### src/rtl/euler1_pkg.sv
// Shared widths, limits and the FSM state encoding for the Euler-1 readout block.
package euler1_pkg;

  localparam int SLICE_W        = 6;
  localparam int NUM_SLICES     = 3;
  localparam int RESULT_W       = SLICE_W * NUM_SLICES;
  localparam int BCD_DIGITS     = 6;
  localparam int TIMEOUT_CYCLES = 1023;

  // IDLE is zero so that an asynchronous clear lands in it.
  typedef enum logic [2:0] {
    IDLE = 3'd0,
    WAIT = 3'd1,
    READ = 3'd2,
    CONV = 3'd3,
    DONE = 3'd4
  } state_t;

endpackage

### src/rtl/euler1_readout_if.sv
// Bus between the readout block and its environment: the request pulse, the
// core's sliced result port, and the collected binary/BCD results.
//
// Handshake: start is a single-cycle request that is taken on any rising edge.
// core_valid is a level flag from the core; a slice is accepted on every rising
// edge where the readout is in WAIT/READ and core_valid is 1. There is no ready
// back-pressure: core_sel tells the core which slice to present, and
// core_result must follow core_sel combinationally within the same cycle.
interface euler1_readout_if #(
  parameter int SLICE_W    = euler1_pkg::SLICE_W,
  parameter int RESULT_W   = euler1_pkg::RESULT_W,
  parameter int BCD_DIGITS = euler1_pkg::BCD_DIGITS
);

  logic                    start;
  logic                    core_valid;
  logic [SLICE_W-1:0]      core_result;
  logic [1:0]              core_sel;
  logic [RESULT_W-1:0]     result;
  logic [4*BCD_DIGITS-1:0] bcd;
  logic                    busy;
  logic                    done;
  logic                    timeout;
  euler1_pkg::state_t      dbg_state;

  // Environment side: requests collections and models the core.
  modport master (
    output start, core_valid, core_result,
    input  core_sel, result, bcd, busy, done, timeout, dbg_state
  );

  // Readout side.
  modport slave (
    input  start, core_valid, core_result,
    output core_sel, result, bcd, busy, done, timeout, dbg_state
  );

endinterface

### src/rtl/euler1_readout_bin2bcd_seq.sv
// Iterative double-dabble converter: load, then one add-3/shift step per cycle
// for BIN_W cycles. done_o pulses during the last step and bcd_o carries the
// value the BCD register takes on that edge, so the caller can capture the
// final result on the same edge the conversion finishes.
module bin2bcd_seq
  import euler1_pkg::*;
#(
  parameter int BIN_W  = RESULT_W,
  parameter int DIGITS = BCD_DIGITS
) (
  input  logic                clk,
  input  logic                rst_n,
  input  logic                load_i,
  input  logic                abort_i,
  input  logic [BIN_W-1:0]    bin_i,
  output logic                done_o,
  output logic [4*DIGITS-1:0] bcd_o
);

  localparam int CW = $clog2(BIN_W + 1);

  logic [BIN_W-1:0]    bin_q,    bin_d;
  logic [4*DIGITS-1:0] bcd_q,    bcd_d;
  logic [4*DIGITS-1:0] adj;
  logic [CW-1:0]       cnt_q,    cnt_d;
  logic                active_q, active_d;
  logic                last_step;

  // Add-3 correction, next-state and last-step detection for one shift.
  always_comb begin
    adj = bcd_q;
    for (int i = 0; i < DIGITS; i++) begin
      if (adj[4*i +: 4] >= 4'd5) begin
        adj[4*i +: 4] = adj[4*i +: 4] + 4'd3;
      end
    end
    last_step = active_q && (cnt_q == CW'(BIN_W - 1));
    bin_d     = bin_q;
    bcd_d     = bcd_q;
    cnt_d     = cnt_q;
    active_d  = active_q;
    if (abort_i) begin
      active_d = 1'b0;
    end else if (load_i) begin
      bin_d    = bin_i;
      bcd_d    = '0;
      cnt_d    = '0;
      active_d = 1'b1;
    end else if (active_q) begin
      {bcd_d, bin_d} = {adj, bin_q} << 1;
      cnt_d          = cnt_q + CW'(1);
      if (last_step) begin
        active_d = 1'b0;
      end
    end
  end

  assign done_o = last_step && !abort_i;
  assign bcd_o  = bcd_d;

  // Converter working registers.
  always_ff @(posedge clk or negedge rst_n) begin
    if (!rst_n) begin
      bin_q    <= '0;
      bcd_q    <= '0;
      cnt_q    <= '0;
      active_q <= 1'b0;
    end else begin
      bin_q    <= bin_d;
      bcd_q    <= bcd_d;
      cnt_q    <= cnt_d;
      active_q <= active_d;
    end
  end

endmodule

### src/rtl/euler1_readout.sv
// Collects a sliced result from the Euler-1 core (one slice per cycle, selected
// by core_sel), reassembles it and converts it to packed BCD. A timeout guards
// the wait for the core; start restarts the collection from any state.
module euler1_readout #(
  parameter int SLICE_W        = euler1_pkg::SLICE_W,
  parameter int NUM_SLICES     = euler1_pkg::NUM_SLICES,
  parameter int BCD_DIGITS     = euler1_pkg::BCD_DIGITS,
  parameter int TIMEOUT_CYCLES = euler1_pkg::TIMEOUT_CYCLES
) (
  input logic              clk,
  input logic              rst,
  euler1_readout_if.slave  bus
);

  import euler1_pkg::*;

  localparam int RESULT_W = SLICE_W * NUM_SLICES;
  localparam int CNT_W    = $clog2(TIMEOUT_CYCLES + 1);

  state_t                  state_q,    state_d;
  logic [1:0]              k_q,        k_d;
  logic [CNT_W-1:0]        wait_cnt_q, wait_cnt_d;
  logic [RESULT_W-1:0]     result_q,   result_d;
  logic [4*BCD_DIGITS-1:0] bcd_q,      bcd_d;
  logic                    timeout_q,  timeout_d;
  logic                    conv_load;
  logic                    conv_done;
  logic [4*BCD_DIGITS-1:0] conv_bcd;

  // Next-state logic; start overrides everything, including a valid core.
  always_comb begin
    state_d    = state_q;
    k_d        = k_q;
    wait_cnt_d = wait_cnt_q;
    result_d   = result_q;
    bcd_d      = bcd_q;
    timeout_d  = timeout_q;
    conv_load  = 1'b0;
    if (bus.start) begin
      state_d    = WAIT;
      k_d        = 2'd0;
      wait_cnt_d = '0;
      result_d   = '0;
      timeout_d  = 1'b0;
    end else begin
      case (state_q)
        IDLE, DONE: begin
        end
        WAIT: begin
          if (bus.core_valid) begin
            result_d[SLICE_W-1:0] = bus.core_result;
            k_d                   = 2'd1;
            state_d               = READ;
          end else if (wait_cnt_q == CNT_W'(TIMEOUT_CYCLES - 1)) begin
            state_d    = IDLE;
            timeout_d  = 1'b1;
            wait_cnt_d = '0;
          end else begin
            wait_cnt_d = wait_cnt_q + CNT_W'(1);
          end
        end
        READ: begin
          if (!bus.core_valid) begin
            // Core withdrew its result mid-read: drop the partial word.
            state_d    = WAIT;
            k_d        = 2'd0;
            wait_cnt_d = '0;
            result_d   = '0;
          end else begin
            for (int s = 1; s < NUM_SLICES; s++) begin
              if (k_q == 2'(s)) begin
                result_d[s*SLICE_W +: SLICE_W] = bus.core_result;
              end
            end
            if (k_q == 2'(NUM_SLICES - 1)) begin
              // Final slice goes straight into the converter's load value.
              k_d       = 2'd0;
              state_d   = CONV;
              conv_load = 1'b1;
            end else begin
              k_d = k_q + 2'd1;
            end
          end
        end
        CONV: begin
          if (conv_done) begin
            bcd_d   = conv_bcd;
            state_d = DONE;
          end
        end
        default: state_d = IDLE;
      endcase
    end
  end

  // State and datapath registers.
  always_ff @(posedge clk or negedge rst) begin
    if (!rst) begin
      state_q    <= IDLE;
      k_q        <= 2'd0;
      wait_cnt_q <= '0;
      result_q   <= '0;
      bcd_q      <= '0;
      timeout_q  <= 1'b0;
    end else begin
      state_q    <= state_d;
      k_q        <= k_d;
      wait_cnt_q <= wait_cnt_d;
      result_q   <= result_d;
      bcd_q      <= bcd_d;
      timeout_q  <= timeout_d;
    end
  end

  bin2bcd_seq #(
    .BIN_W  (RESULT_W),
    .DIGITS (BCD_DIGITS)
  ) u_conv (
    .clk     (clk),
    .rst_n   (rst),
    .load_i  (conv_load),
    .abort_i (bus.start),
    .bin_i   (result_d),
    .done_o  (conv_done),
    .bcd_o   (conv_bcd)
  );

  // k is zero outside READ, so it doubles as the registered slice select.
  assign bus.core_sel  = k_q;
  assign bus.result    = result_q;
  assign bus.bcd       = bcd_q;
  assign bus.busy      = (state_q == WAIT) || (state_q == READ) || (state_q == CONV);
  assign bus.done      = (state_q == DONE);
  assign bus.timeout   = timeout_q;
  assign bus.dbg_state = state_q;

endmodule

### src/flat_wrapper.sv
// flat-port wrapper written by rule: the top's interface ports become plain ports
module euler1_readout_flat import euler1_pkg::*;
#(
  parameter int SLICE_W        = euler1_pkg::SLICE_W,
  parameter int NUM_SLICES     = euler1_pkg::NUM_SLICES,
  parameter int BCD_DIGITS     = euler1_pkg::BCD_DIGITS,
  parameter int TIMEOUT_CYCLES = euler1_pkg::TIMEOUT_CYCLES
)
  (clk, rst, bus_start, bus_core_valid, bus_core_result, bus_core_sel, bus_result, bus_bcd, bus_busy, bus_done, bus_timeout, bus_dbg_state);
  euler1_readout_if #(.SLICE_W(SLICE_W), .BCD_DIGITS(BCD_DIGITS)) bus_i ();
  input logic clk;
  input logic rst;
  input wire logic [$bits(bus_i.start)-1:0] bus_start;
  input wire logic [$bits(bus_i.core_valid)-1:0] bus_core_valid;
  input wire logic [$bits(bus_i.core_result)-1:0] bus_core_result;
  output wire logic [$bits(bus_i.core_sel)-1:0] bus_core_sel;
  output wire logic [$bits(bus_i.result)-1:0] bus_result;
  output wire logic [$bits(bus_i.bcd)-1:0] bus_bcd;
  output wire logic [$bits(bus_i.busy)-1:0] bus_busy;
  output wire logic [$bits(bus_i.done)-1:0] bus_done;
  output wire logic [$bits(bus_i.timeout)-1:0] bus_timeout;
  output wire logic [$bits(bus_i.dbg_state)-1:0] bus_dbg_state;
  assign bus_i.start = bus_start;
  assign bus_i.core_valid = bus_core_valid;
  assign bus_i.core_result = bus_core_result;
  assign bus_core_sel = bus_i.core_sel;
  assign bus_result = bus_i.result;
  assign bus_bcd = bus_i.bcd;
  assign bus_busy = bus_i.busy;
  assign bus_done = bus_i.done;
  assign bus_timeout = bus_i.timeout;
  assign bus_dbg_state = bus_i.dbg_state;
  euler1_readout #(.SLICE_W(SLICE_W), .NUM_SLICES(NUM_SLICES), .BCD_DIGITS(BCD_DIGITS), .TIMEOUT_CYCLES(TIMEOUT_CYCLES)) u_core (.clk(clk), .rst(rst), .bus(bus_i));
endmodule
### config.mk
export PLATFORM = asap7
export DESIGN_NAME = euler1_readout_flat
export DESIGN_NICKNAME = d
export VERILOG_FILES = /design/src/rtl/euler1_pkg.sv /design/src/rtl/euler1_readout_if.sv /design/src/rtl/euler1_readout_bin2bcd_seq.sv /design/src/rtl/euler1_readout.sv /design/src/flat_wrapper.sv
export SDC_FILE = /design/constraint.sdc
export NUM_CORES = 1
export LEC_CHECK = 0
export ABC_AREA = 0
export ABC_CLOCK_PERIOD_IN_PS = 257
export BUFFER_PORTS_ARGS = -buffer_cell BUFx4_ASAP7_75t_R
export CAP_MARGIN = 20
export CORE_MARGIN = 2.5
export CORE_UTILIZATION = 54
export CORNER = TC
export CTS_CLUSTER_DIAMETER = 15
export DETAILED_ROUTE_END_ITERATION = 10
export GPL_TIMING_DRIVEN = 0
export PLACE_DENSITY = 0.79
export SETUP_SLACK_MARGIN = 50.0
export SYNTH_ARGS = -nofsm -noshare
export SYNTH_HDL_FRONTEND = slang
export SYNTH_SLANG_ARGS = --single-unit
### constraint.sdc
# times in ps, capacitances in fF
create_clock -name clk -period 257 [get_ports clk]
set_input_delay 12.85 -clock clk [delete_from_list [all_inputs] [get_ports clk]]
set_output_delay 12.85 -clock clk [all_outputs]
set_load 3 [all_outputs]
==> results.cfg, run 1 <==
[cells_and_area]
drive_above_1_share_pct = 39.8
finalInstanceArea_um2 = 109
layout_common_cells = DFFASRHQNx1, TIEHIx1, INVx1, AO21x1, BUFx4
area_growth_pct = 33.4
finalCoreUtilization_pct = 75.0
antenna_cells = 0
fin_nets = 811

[placement]
postPlaceCellArea_um2 = 96.4
port_buffers = 59
place_congestion = 0.541
dpl.hpwl_mm = 1.21

[timing]
setup_slack_ps = -20.0
max_freq_mhz = 3610
worst_hold_slack_ps = -5.79
fin_crit_ps = 277
min_period_over_period_pct = 108
finalMaxSlewViolations = 40
tightestPinTransition_ps = 345
setup_violations = 74
hold_viol_final = 9
relSlewSlack_pct = -7.90
final.setup.tns_ps = -865
finClkSkew_ps = 6.00
rsz0062_at_grt = yes

[setup_path]
arrival_ps = 341
worstPathCellList = BUFx6f -> BUFx6f -> INVx5 -> AND4x1 -> AND3x4 -> BUFx12f -> BUFx6f -> NOR2x1 -> AO21x1
cp-end-kind = flip-flop
cp_slowest_stage_delay_ps = 66
start_kind = flip-flop
critical_path_buf_inv_count = 5
path_max_fanout = 8
crit_type = reg -> reg
critPathSlowestCell = DFFASRHQNx1
cpMostUsedCell = BUFx6f
worst_ep_required_time_ps = 321
cpLargestDelayFamily = buffers and inverters

[clocking]
clkSlewWorstSetupHoldPaths_ps = 31
cts_buffers = 9
worstSkewPairLatency_ps = 69
cts_sinks = 106
htree_levels = 3
clockBufferDepth = 2
clock-root-buffer = BUFx4
cts_tree = built

[pwr]
finalPower_uw = 1200
leakagePower_uw = 0.101
powerDensity_nw_per_um2 = 11000
ir_worst_vdd_mv = 4.82

[logic_synthesis]
syn_avg_cell_area_um2 = 0.149
synth_cells = 547
ys_seq_elements = 106
netlist_area_um2 = 81.5
synth_cell_type_count = 37
synth_warnings = 1
yosysSeqAreaShare_pct = 49.3

[floorplanning]
fp.dieH_um = 17.3
die_x_um = 17.3
pin_count = 60
die-area_um2 = 299
fp-row-count = 44
initial_utilization_pct = 56.2
coreArea_um2 = 145

[drt]
first_iter_violations = 161
post_drt_wl_per_cell_um = 2.11
avgViaCountPerCell = 6.90
drc = 0
wl_m3_mm = 1.02
dr_total_vias = 6167
dr.pass1.iters = 4
route.m4.wl_um = 214
antenna_left = 0
routed_wl_mm = 1.88
drt-m2-wl_um = 607

[status]
status = finished with violations
violations = hold timing, slew limit, setup timing

[job]
max_cap_viol_count = 0

[grt]
grt_pass1_wl_mm = 2.89
grt_max_degree = 107
grt_pass1_vias = 5607
grt_overflow = 0
grt_use_total_pct = 7.40

[hold_path]
min_path_type = in -> async
## state kept, by name, indices dropped and copies added (netlist names)
register and cells:
u_core.bus.result 18, u_core.bus.bcd 24, u_core.u_conv.bin_q 18, u_core.u_conv.active_q 1, u_core.bus.dbg_state 3, u_core.bus.core_sel 2, u_core.wait_cnt_q 10, u_core.u_conv.bcd_q 24
u_core.u_conv.cnt_q 5, u_core.bus.timeout 1
## report_power, final
| group | internal, µW | switching (µW) |
|---|---|---|
| Sequential | 441 | 46.0 |
| Clock | 112 | 159 |
| Combinational | 241 | 199 |
## kinds of logic (layout without fill, tap and decap cells)
family	after synthesis	count (layout)	share of synthesized area [%]
simple gates	142	142	16.0
compound gates	171	172	23.2
xor+xnor	13	13	2.56
buf+inv	114	267	8.87
other cells	1	106	0.0537
flops	106	106	49.3
## synthesized netlist by cell type, drive strengths merged
cell,number,area [µm²]
NAND3,2,0.321
OR4,6,0.612
AO22,6,0.787
AOI211,7,1.22
OA211,40,4.67
INV,71,3.19
OA31,1,0.219
AND3,10,0.875
TIEHI,1,0.0437
OR2,6,0.525
OR5,1,0.117
AO32,7,0.816
AOI21,6,0.700
AND4,5,0.510
BUF,43,4.04
DFFASRHQN,106,40.2
OA21,8,0.816
AO31,1,0.233
XNOR2,4,0.642
AO21,75,6.66
AND5,1,0.292
OAI21,12,1.40
NAND2,53,4.69
XOR2,9,1.44
OA222,6,1.05
NOR2,28,2.45
OR3,12,1.05
AND2,18,1.63
OAI22,2,0.292
## per-layer routing
metal	part of all wire [%]	vias up	GRT usage, %
M3	54	432	16.0
M4	11	43	2.90
M5	2.1	0	1.78
M7	0	-	0
M1	-	2245	-
M2	32	3447	15.1
M6	0	0	0
## through the flow
step / instances / hold slack [ps] / setup slack, ps
3_3_place_gp: 799 / 50.3 / -37.0
5_1_grt: 894 / 4.05 / -23.9
4_1_cts: 875 / 8.46 / -20.2
3_5_place_dp: 799 / 50.6 / -38.2
6_report: 894 / -5.79 / -20.0
2_1_floorplan: 652 / -8.31 / -18.1
## cell type report
type | instances | area [µm²]
multi-input cells | 327 | 35.4
repair buffers | 137 | 15.2
well taps | 88 | 2.57
inverters | 71 | 3.28
fillers | 656 | 36.3
clock buffers | 13 | 1.52
plain buffers | 43 | 5.69
flip-flops and latches | 106 | 40.2
clock inverters | 3 | 0.262
tie cells | 106 | 4.64
## worst paths after layout
path	startpoint	cells after the start	slack, ps	to
min	rst	2	-6	u_core.bus.bcd[16]$_DFFE_PN0P_
max	u_core.bus.dbg_state[0]$_DFFE_PN0P_	9	-20	u_core.bus.bcd[4]$_DFFE_PN0P_
max in group asynchronous	rst	2	164	u_core.bus.result[15]$_DFF_PN0_
min reg2reg	u_core.bus.timeout$_DFFE_PN0P_	1	57	u_core.bus.timeout$_DFFE_PN0P_
max reg2reg	u_core.bus.dbg_state[0]$_DFFE_PN0P_	9	-20	u_core.bus.bcd[4]$_DFFE_PN0P_
min in group clk	bus_core_result[0]	4	9	u_core.u_conv.bin_q[12]$_DFFE_PN0P_
## what timing repair did
action,CTS,global route
pin swaps,42,30
gates resized for setup,60,31
hold buffers,15,0
setup buffers,37,17
gates cloned,8,2
hold endpoints to repair,42,0
setup endpoints to repair,112,114
(Power assumes the default switching activity.)
==> run 2: changes to the inputs <==
ABC_AREA = 1   (was 0)
PLACE_DENSITY = 0.78   (was 0.79)
SKIP_LAST_GASP = 1   (was not set)
==> run 2 against run 1 <==
Net effect: the flow finishes with violations (setup timing); core utilization is 2.9 points lower; synthesized cell count is 22% higher; power is 8.2% lower; clock power is 9.2% lower; non-clock buffer count is 26 lower; worst setup slack better by 6.4 ps; synthesized area is 9.5% higher; final area is 5.3% higher; global-route usage is 0.054 points lower; largest cell class is now multi-input combinational cells; sequential power is 11% lower; die area is 6.7% higher; critical path type unchanged.
==> results.cfg, run 2 <==
[floorplanning]
fp.dieH_um = 17.9
die-area_um2 = 319
pin_count = 60
coreArea_um2 = 159
die_x_um = 17.9
fp-row-count = 46
initial_utilization_pct = 56.1

[pwr]
ir_worst_vdd_mv = 3.09
powerDensity_nw_per_um2 = 9610
leakagePower_uw = 0.0997
finalPower_uw = 1100

[setup_path]
path_max_fanout = 5
crit_start = u_core.bus.dbg_state[2]$_DFFE_PN0P_
worst_r2r_endpoint = u_core.bus.bcd[1]$_DFFE_PN0P_
arrival_ps = 320
cp-end-kind = flip-flop
rrSetupSlack_ps = -14
crit_type = reg -> reg
worst_ep_required_time_ps = 307
start_kind = flip-flop
r2r_start = u_core.bus.dbg_state[2]$_DFFE_PN0P_
worstRegToRegCells = 9

[drt]
dr.pass1.iters = 4
post_drt_wl_per_cell_um = 1.98
antenna_left = 0
first_iter_violations = 127
dr_total_vias = 6642
routed_wl_mm = 2.00
drc = 0
avgViaCountPerCell = 6.60

[logic_synthesis]
netlist_top_cells_count = INVx1, DFFASRHQNx1, AO21x1
synth_warnings = 1
synth_area_leaders = DFFASRHQNx1, AO21x1, NOR2x1, NAND2x1, INVx1
syn_avg_cell_area_um2 = 0.134
synth_cells = 667
netlist_area_um2 = 89.2
yosysTopAreaCell = DFFASRHQNx1
yosysSeqAreaShare_pct = 45.0
synth.top_cell.area_share_pct = 45.0
async_flop_share_pct = 100
ys.flop_type = DFFASRHQNx1
synth_most_common_cell = INVx1
ys_seq_elements = 106
synth_cell_type_count = 34

[timing]
setup_violations = 55
tightestPinTransition_ps = 290
max_freq_mhz = 3690
rsz0062_at_grt = yes
relSlewSlack_pct = 9.51
fin_crit_ps = 271
hold_viol_final = 0
min_period_over_period_pct = 105
finClkSkew_ps = 4.65
setup_slack_ps = -13.7
finalMaxSlewViolations = 0

[clocking]
clkSlewWorstSetupHoldPaths_ps = 33
clockBufferDepth = 2
htree_levels = 3
worstSkewPairLatency_ps = 68
cts_buffers = 9
cts_tree = built
clock-root-buffer = BUFx4
cts_sinks = 106

[cells_and_area]
drive_above_1_share_pct = 30.4
layout_commonest_cell = INVx1
area_growth_pct = 28.3
fin_nets = 920
layout_common_cells = INVx1, DFFASRHQNx1, TIEHIx1
num-fill-cells = 804
finalInstanceArea_um2 = 114
antenna_cells = 0

[grt]
grt_max_degree = 107
grt_pass1_wl_mm = 3.08
grt_overflow = 0
grt_pass1_vias = 6065
grt_use_total_pct = 7.35

[hold_path]
holdCritStartpoint = bus_core_result[3]
hold_end = u_core.bus.result[9]$_DFF_PN0_
hold_depth = 5
min_path_type = in -> reg

[placement]
pre_cts_ws_ps = -43.9
postPlaceCellArea_um2 = 104
place_congestion = 0.556
port_buffers = 58
dpl.hpwl_mm = 1.38

[status]
violations = setup timing
status = finished with violations

[job]
max_cap_viol_count = 0
run 2: changes by cell type after synthesis, moves of 7 or more:
cell / before / now
AND3x1: 10 / 30
NAND3x1: 2 / 10
AO21x1: 68 / 77
OAI21x1: 12 / 34
INVx1: 67 / 123
NOR2x1: 28 / 68
OA211x2: 40 / 0
OA21x2: 8 / 20
NAND2x1: 52 / 64
BUFx6f: 9 / 2
AOI21x1: 6 / 36
run 2: per-stage QoR:
stage / instances / setup TNS (ps) / hold slack [ps] / utilization (%)
6_report: 1007 / -351 / 2.38 / 72.0
5_1_grt: 1007 / -729 / 0.132 / 72.0
4_1_cts: 984 / -94.4 / 0.149 / 70.1
3_5_place_dp: 922 / -2346 / 60.8 / 65.5
3_3_place_gp: 922 / -2084 / 60.7 / 65.5
2_1_floorplan: 772 / -447 / -8.31 / -
run 2: timing repair:
item / CTS / global route
gates cloned: 5 / 1
pin swaps: 23 / 14
setup endpoints to repair: 113 / 119
setup buffers: 33 / 22
endpoints found under the hold margin: 54 / 0
gates resized for setup: 57 / 27
hold buffers: 8 / 0
run 2: where the power goes:
part           internal, µW  leakage [µW]  switching [µW]  total (µW)
Clock                  78.8       0.00173             167         246
Sequential              398        0.0175            35.7         434
Combinational           194        0.0805             226         420
run 2: kinds of logic after synthesis:
| logic type | Yosys count | synth area share, % |
|---|---|---|
| and+or+nand+nor | 205 | 21.6 |
| AOI/OAI and AO/OA | 182 | 21.5 |
| buffers and inverters | 158 | 9.15 |
| DFF | 106 | 45.0 |
| xor gates and xnor gates | 15 | 2.70 |
| other | 1 | 0.0490 |
run 2: layout make-up:
class | count | area (µm²) | area share, %
Multi-Input combinational cell | 402 | 42.7 | 37.3
Sequential cell | 106 | 40.2 | 35.1
Timing Repair Buffer | 127 | 12.9 | 11.2
Inverter | 131 | 6.12 | 5.35
Tie cell | 106 | 4.64 | 4.05
Buffer | 27 | 3.79 | 3.31
Tap cell | 92 | 2.68 | 2.34
Clock buffer | 10 | 0.991 | 0.866
Clock inverter | 6 | 0.510 | 0.446
run 2: per-layer routing:
metal / routed length, µm / track usage, %
M2: 684 / 15.6
M3: 1060 / 16.0
M4: 217 / 2.48
M5: 33 / 1.45
M6: 0 / 0
M7: 0 / 0
run 2: worst max-delay path, cell delays in order, from the launching register on:
cell,delay (ps)
DFFASRHQNx1,68
BUFx3,27
NAND3x2,22
NOR2x2,19
NAND2x2,18
BUFx6f,23
BUFx6f,19
OA21x2,23
OAI21x1,16
AOI21x1,14
run 2: worst max path at each step:
stage,slack [ps],cells past startpoint,endpoint
detailed placement,-44,6,u_core.u_conv.cnt_q[2]$_DFFE_PN0P_
finish,-14,9,u_core.bus.bcd[1]$_DFFE_PN0P_
global route,-19,9,u_core.bus.bcd[1]$_DFFE_PN0P_
global placement,-41,6,u_core.u_conv.cnt_q[2]$_DFFE_PN0P_
CTS,-5,9,u_core.bus.bcd[1]$_DFFE_PN0P_
floorplan,-18,8,u_core.bus.bcd[1]$_DFFE_PN0P_
==> run 3: changes to the inputs <==
CORE_MARGIN = 1   (was 2.5)
==> run 3 against run 2 <==
Net effect: the run still ends with setup timing unresolved; critical endpoint is now u_core.bus.bcd[15]$_DFFE_PN0P_; hold slack worse by 0.82 ps; routed wire length down 3.2%; combinational power about the same; critical path depth down 2; maximum frequency up 2.0%; clock power about the same.
==> results.cfg, run 3 (synthesized netlist as in run 2, its figures left out) <==
[clocking]
worstSkewPairLatency_ps = 69
clockBufferDepth = 2
cts_buffers = 9
cts_sinks = 106
htree_levels = 3
clock-root-buffer = BUFx4
cts_tree = built
clkSlewWorstSetupHoldPaths_ps = 30

[floorplanning]
die_x_um = 14.9
pin_count = 60
initial_utilization_pct = 54.9
coreArea_um2 = 162
fp.dieH_um = 14.9
fp-row-count = 47
die-area_um2 = 221

[setup_path]
cp_slowest_stage_delay_ps = 70
crit_cells = 7
critical_path_buf_inv_count = 4
critPathSlowestCell = DFFASRHQNx1
r2r_start = u_core.bus.dbg_state[0]$_DFFE_PN0P_
path_max_fanout = 5
arrival_ps = 317
cpMostUsedCell = BUFx12f
cp-end-kind = flip-flop
cpLargestDelayFamily = buffers and inverters
worst_r2r_endpoint = u_core.bus.bcd[15]$_DFFE_PN0P_
start_kind = flip-flop
rrSetupSlack_ps = -8
worstPathCellList = BUFx3 -> INVx3 -> AND4x2 -> AND2x4 -> BUFx12f -> BUFx12f -> AO21x2
crit_end = u_core.bus.bcd[15]$_DFFE_PN0P_
crit_type = reg -> reg
worst_ep_required_time_ps = 308
worstRegToRegCells = 7
crit_start = u_core.bus.dbg_state[0]$_DFFE_PN0P_

[timing]
finClkSkew_ps = 6.06
min_period_over_period_pct = 103
relSlewSlack_pct = 10.3
finalMaxSlewViolations = 0
max_freq_mhz = 3770
rsz0062_at_grt = yes
hold_viol_final = 0
setup_slack_ps = -8.42
setup_violations = 41
tightestPinTransition_ps = 287
fin_crit_ps = 265
worst_hold_slack_ps = 1.56

[pwr]
ir_worst_vdd_mv = 3.38
leakagePower_uw = 0.0992
internal_power_uw = 670
switching_share_pct = 38.9
power_frac_comb_pct = 38.0
powerDensity_nw_per_um2 = 9560
seq_power_share_pct = 39.5
p_clk_share_pct = 22.5
p_sw_uw = 427

[cells_and_area]
layout_commonest_cell = INVx1
antenna_cells = 0
layout_common_cells = INVx1, DFFASRHQNx1, TIEHIx1
drive_above_1_share_pct = 30.0
area_growth_pct = 28.7
finalCoreUtilization_pct = 70.7
fin_nets = 913

[grt]
grt_overflow = 0
grt_pass1_vias = 6308
grt_use_total_pct = 10.7
grt_max_degree = 107
grt_pass1_wl_mm = 3.08

[hold_path]
min_path_type = in -> async

[drt]
dr_total_vias = 6686
antenna_left = 0
avgViaCountPerCell = 6.67
drc = 0
dr.pass1.iters = 4
post_drt_wl_per_cell_um = 1.93
first_iter_violations = 148
routed_wl_mm = 1.93

[status]
violations = setup timing
status = finished with violations

[placement]
port_buffers = 58
dpl.hpwl_mm = 1.30
place_congestion = 0.572
pre_cts_ws_ps = -47.5

[job]
max_cap_viol_count = 0
-- run 3: cell count changes in the layout (fill, tap and decap cells not counted), sizes merged --
cell and change:
BUF -9, INV +1, NAND2 +1
-- run 3: how the worst min path moves through the flow --
stage | from | end | slack, ps | cells past startpoint
6_report | rst | u_core.u_conv.cnt_q[0]$_DFFE_PN0P_ | 2 | 2
5_1_grt | bus_core_result[1] | u_core.bus.result[13]$_DFF_PN0_ | 2 | 4
4_1_cts | bus_core_result[3] | u_core.bus.result[9]$_DFF_PN0_ | 0.3 | 5
3_5_place_dp | u_core.bus.core_sel[0]$_DFFE_PN0P_ | u_core.bus.core_sel[0]$_DFFE_PN0P_ | 61 | 1
3_3_place_gp | u_core.bus.core_sel[0]$_DFFE_PN0P_ | u_core.bus.core_sel[0]$_DFFE_PN0P_ | 61 | 1
2_1_floorplan | rst | u_core.bus.bcd[0]$_DFFE_PN0P_ | -8 | 0
-- run 3: cell type report --
| class | instances | area (µm²) |
|---|---|---|
| buffer | 27 | 3.91 |
| tap | 94 | 2.74 |
| fill | 825 | 47.6 |
| clock inverter | 6 | 0.510 |
| multi-input combinational | 403 | 43.4 |
| timing repair buffer | 118 | 12.2 |
| timing repair inverter | 1 | 0.0875 |
| sequential | 106 | 40.2 |
| inverter | 131 | 6.08 |
| clock buffer | 10 | 0.991 |
| tie | 106 | 4.64 |
-- run 3: layer usage --
metal	GRT usage, %	vias up	wire length, µm
M7	0	-	0
M6	0	0	0
M5	2.42	0	31
M4	2.15	32	209
M3	23.4	479	1040
M2	24.0	3714	652
M1	-	2461	-
-- run 3: power groups by stage --
stage                     clock [µW]  sequential (µW)  combinational [µW]
after detailed placement           0              452                 328
after global placement             0              451                 322
after CTS                        250              433                 399
final                            247              433                 417
after floorplan                    0              446                 273
after global routing             264              435                 434
-- run 3: worst reg2reg max path: cells and delay by family, from the launching register on --
| kind | cells | stage delay (ps) |
|---|---|---|
| DFF | 1 | 70 |
| and+or+nand+nor | 2 | 75 |
| AOI/OAI and AO/OA | 1 | 20 |
| buffers and inverters | 4 | 85 |
-- run 3: through the flow --
stage	std cells	total power (µW)	setup TNS, ps	cell area (µm²)
final	1002	1100	-208	115
after global routing	1002	1130	-719	115
after CTS	991	1080	-15.6	113
after detailed placement	924	780	-2404	104
after global placement	924	772	-2261	104
after floorplan	772	719	-447	95.5
-- run 3: timing repair --
| item | 4_1_cts | 5_1_grt |
|---|---|---|
| pin swaps | 34 | 14 |
| endpoints found under the hold margin | 49 | 1 |
| hold buffers | 8 | 1 |
| endpoints found under the setup margin | 113 | 118 |
| gates resized for setup | 72 | 15 |
| gates cloned | 10 | 1 |
| setup buffers | 33 | 9 |
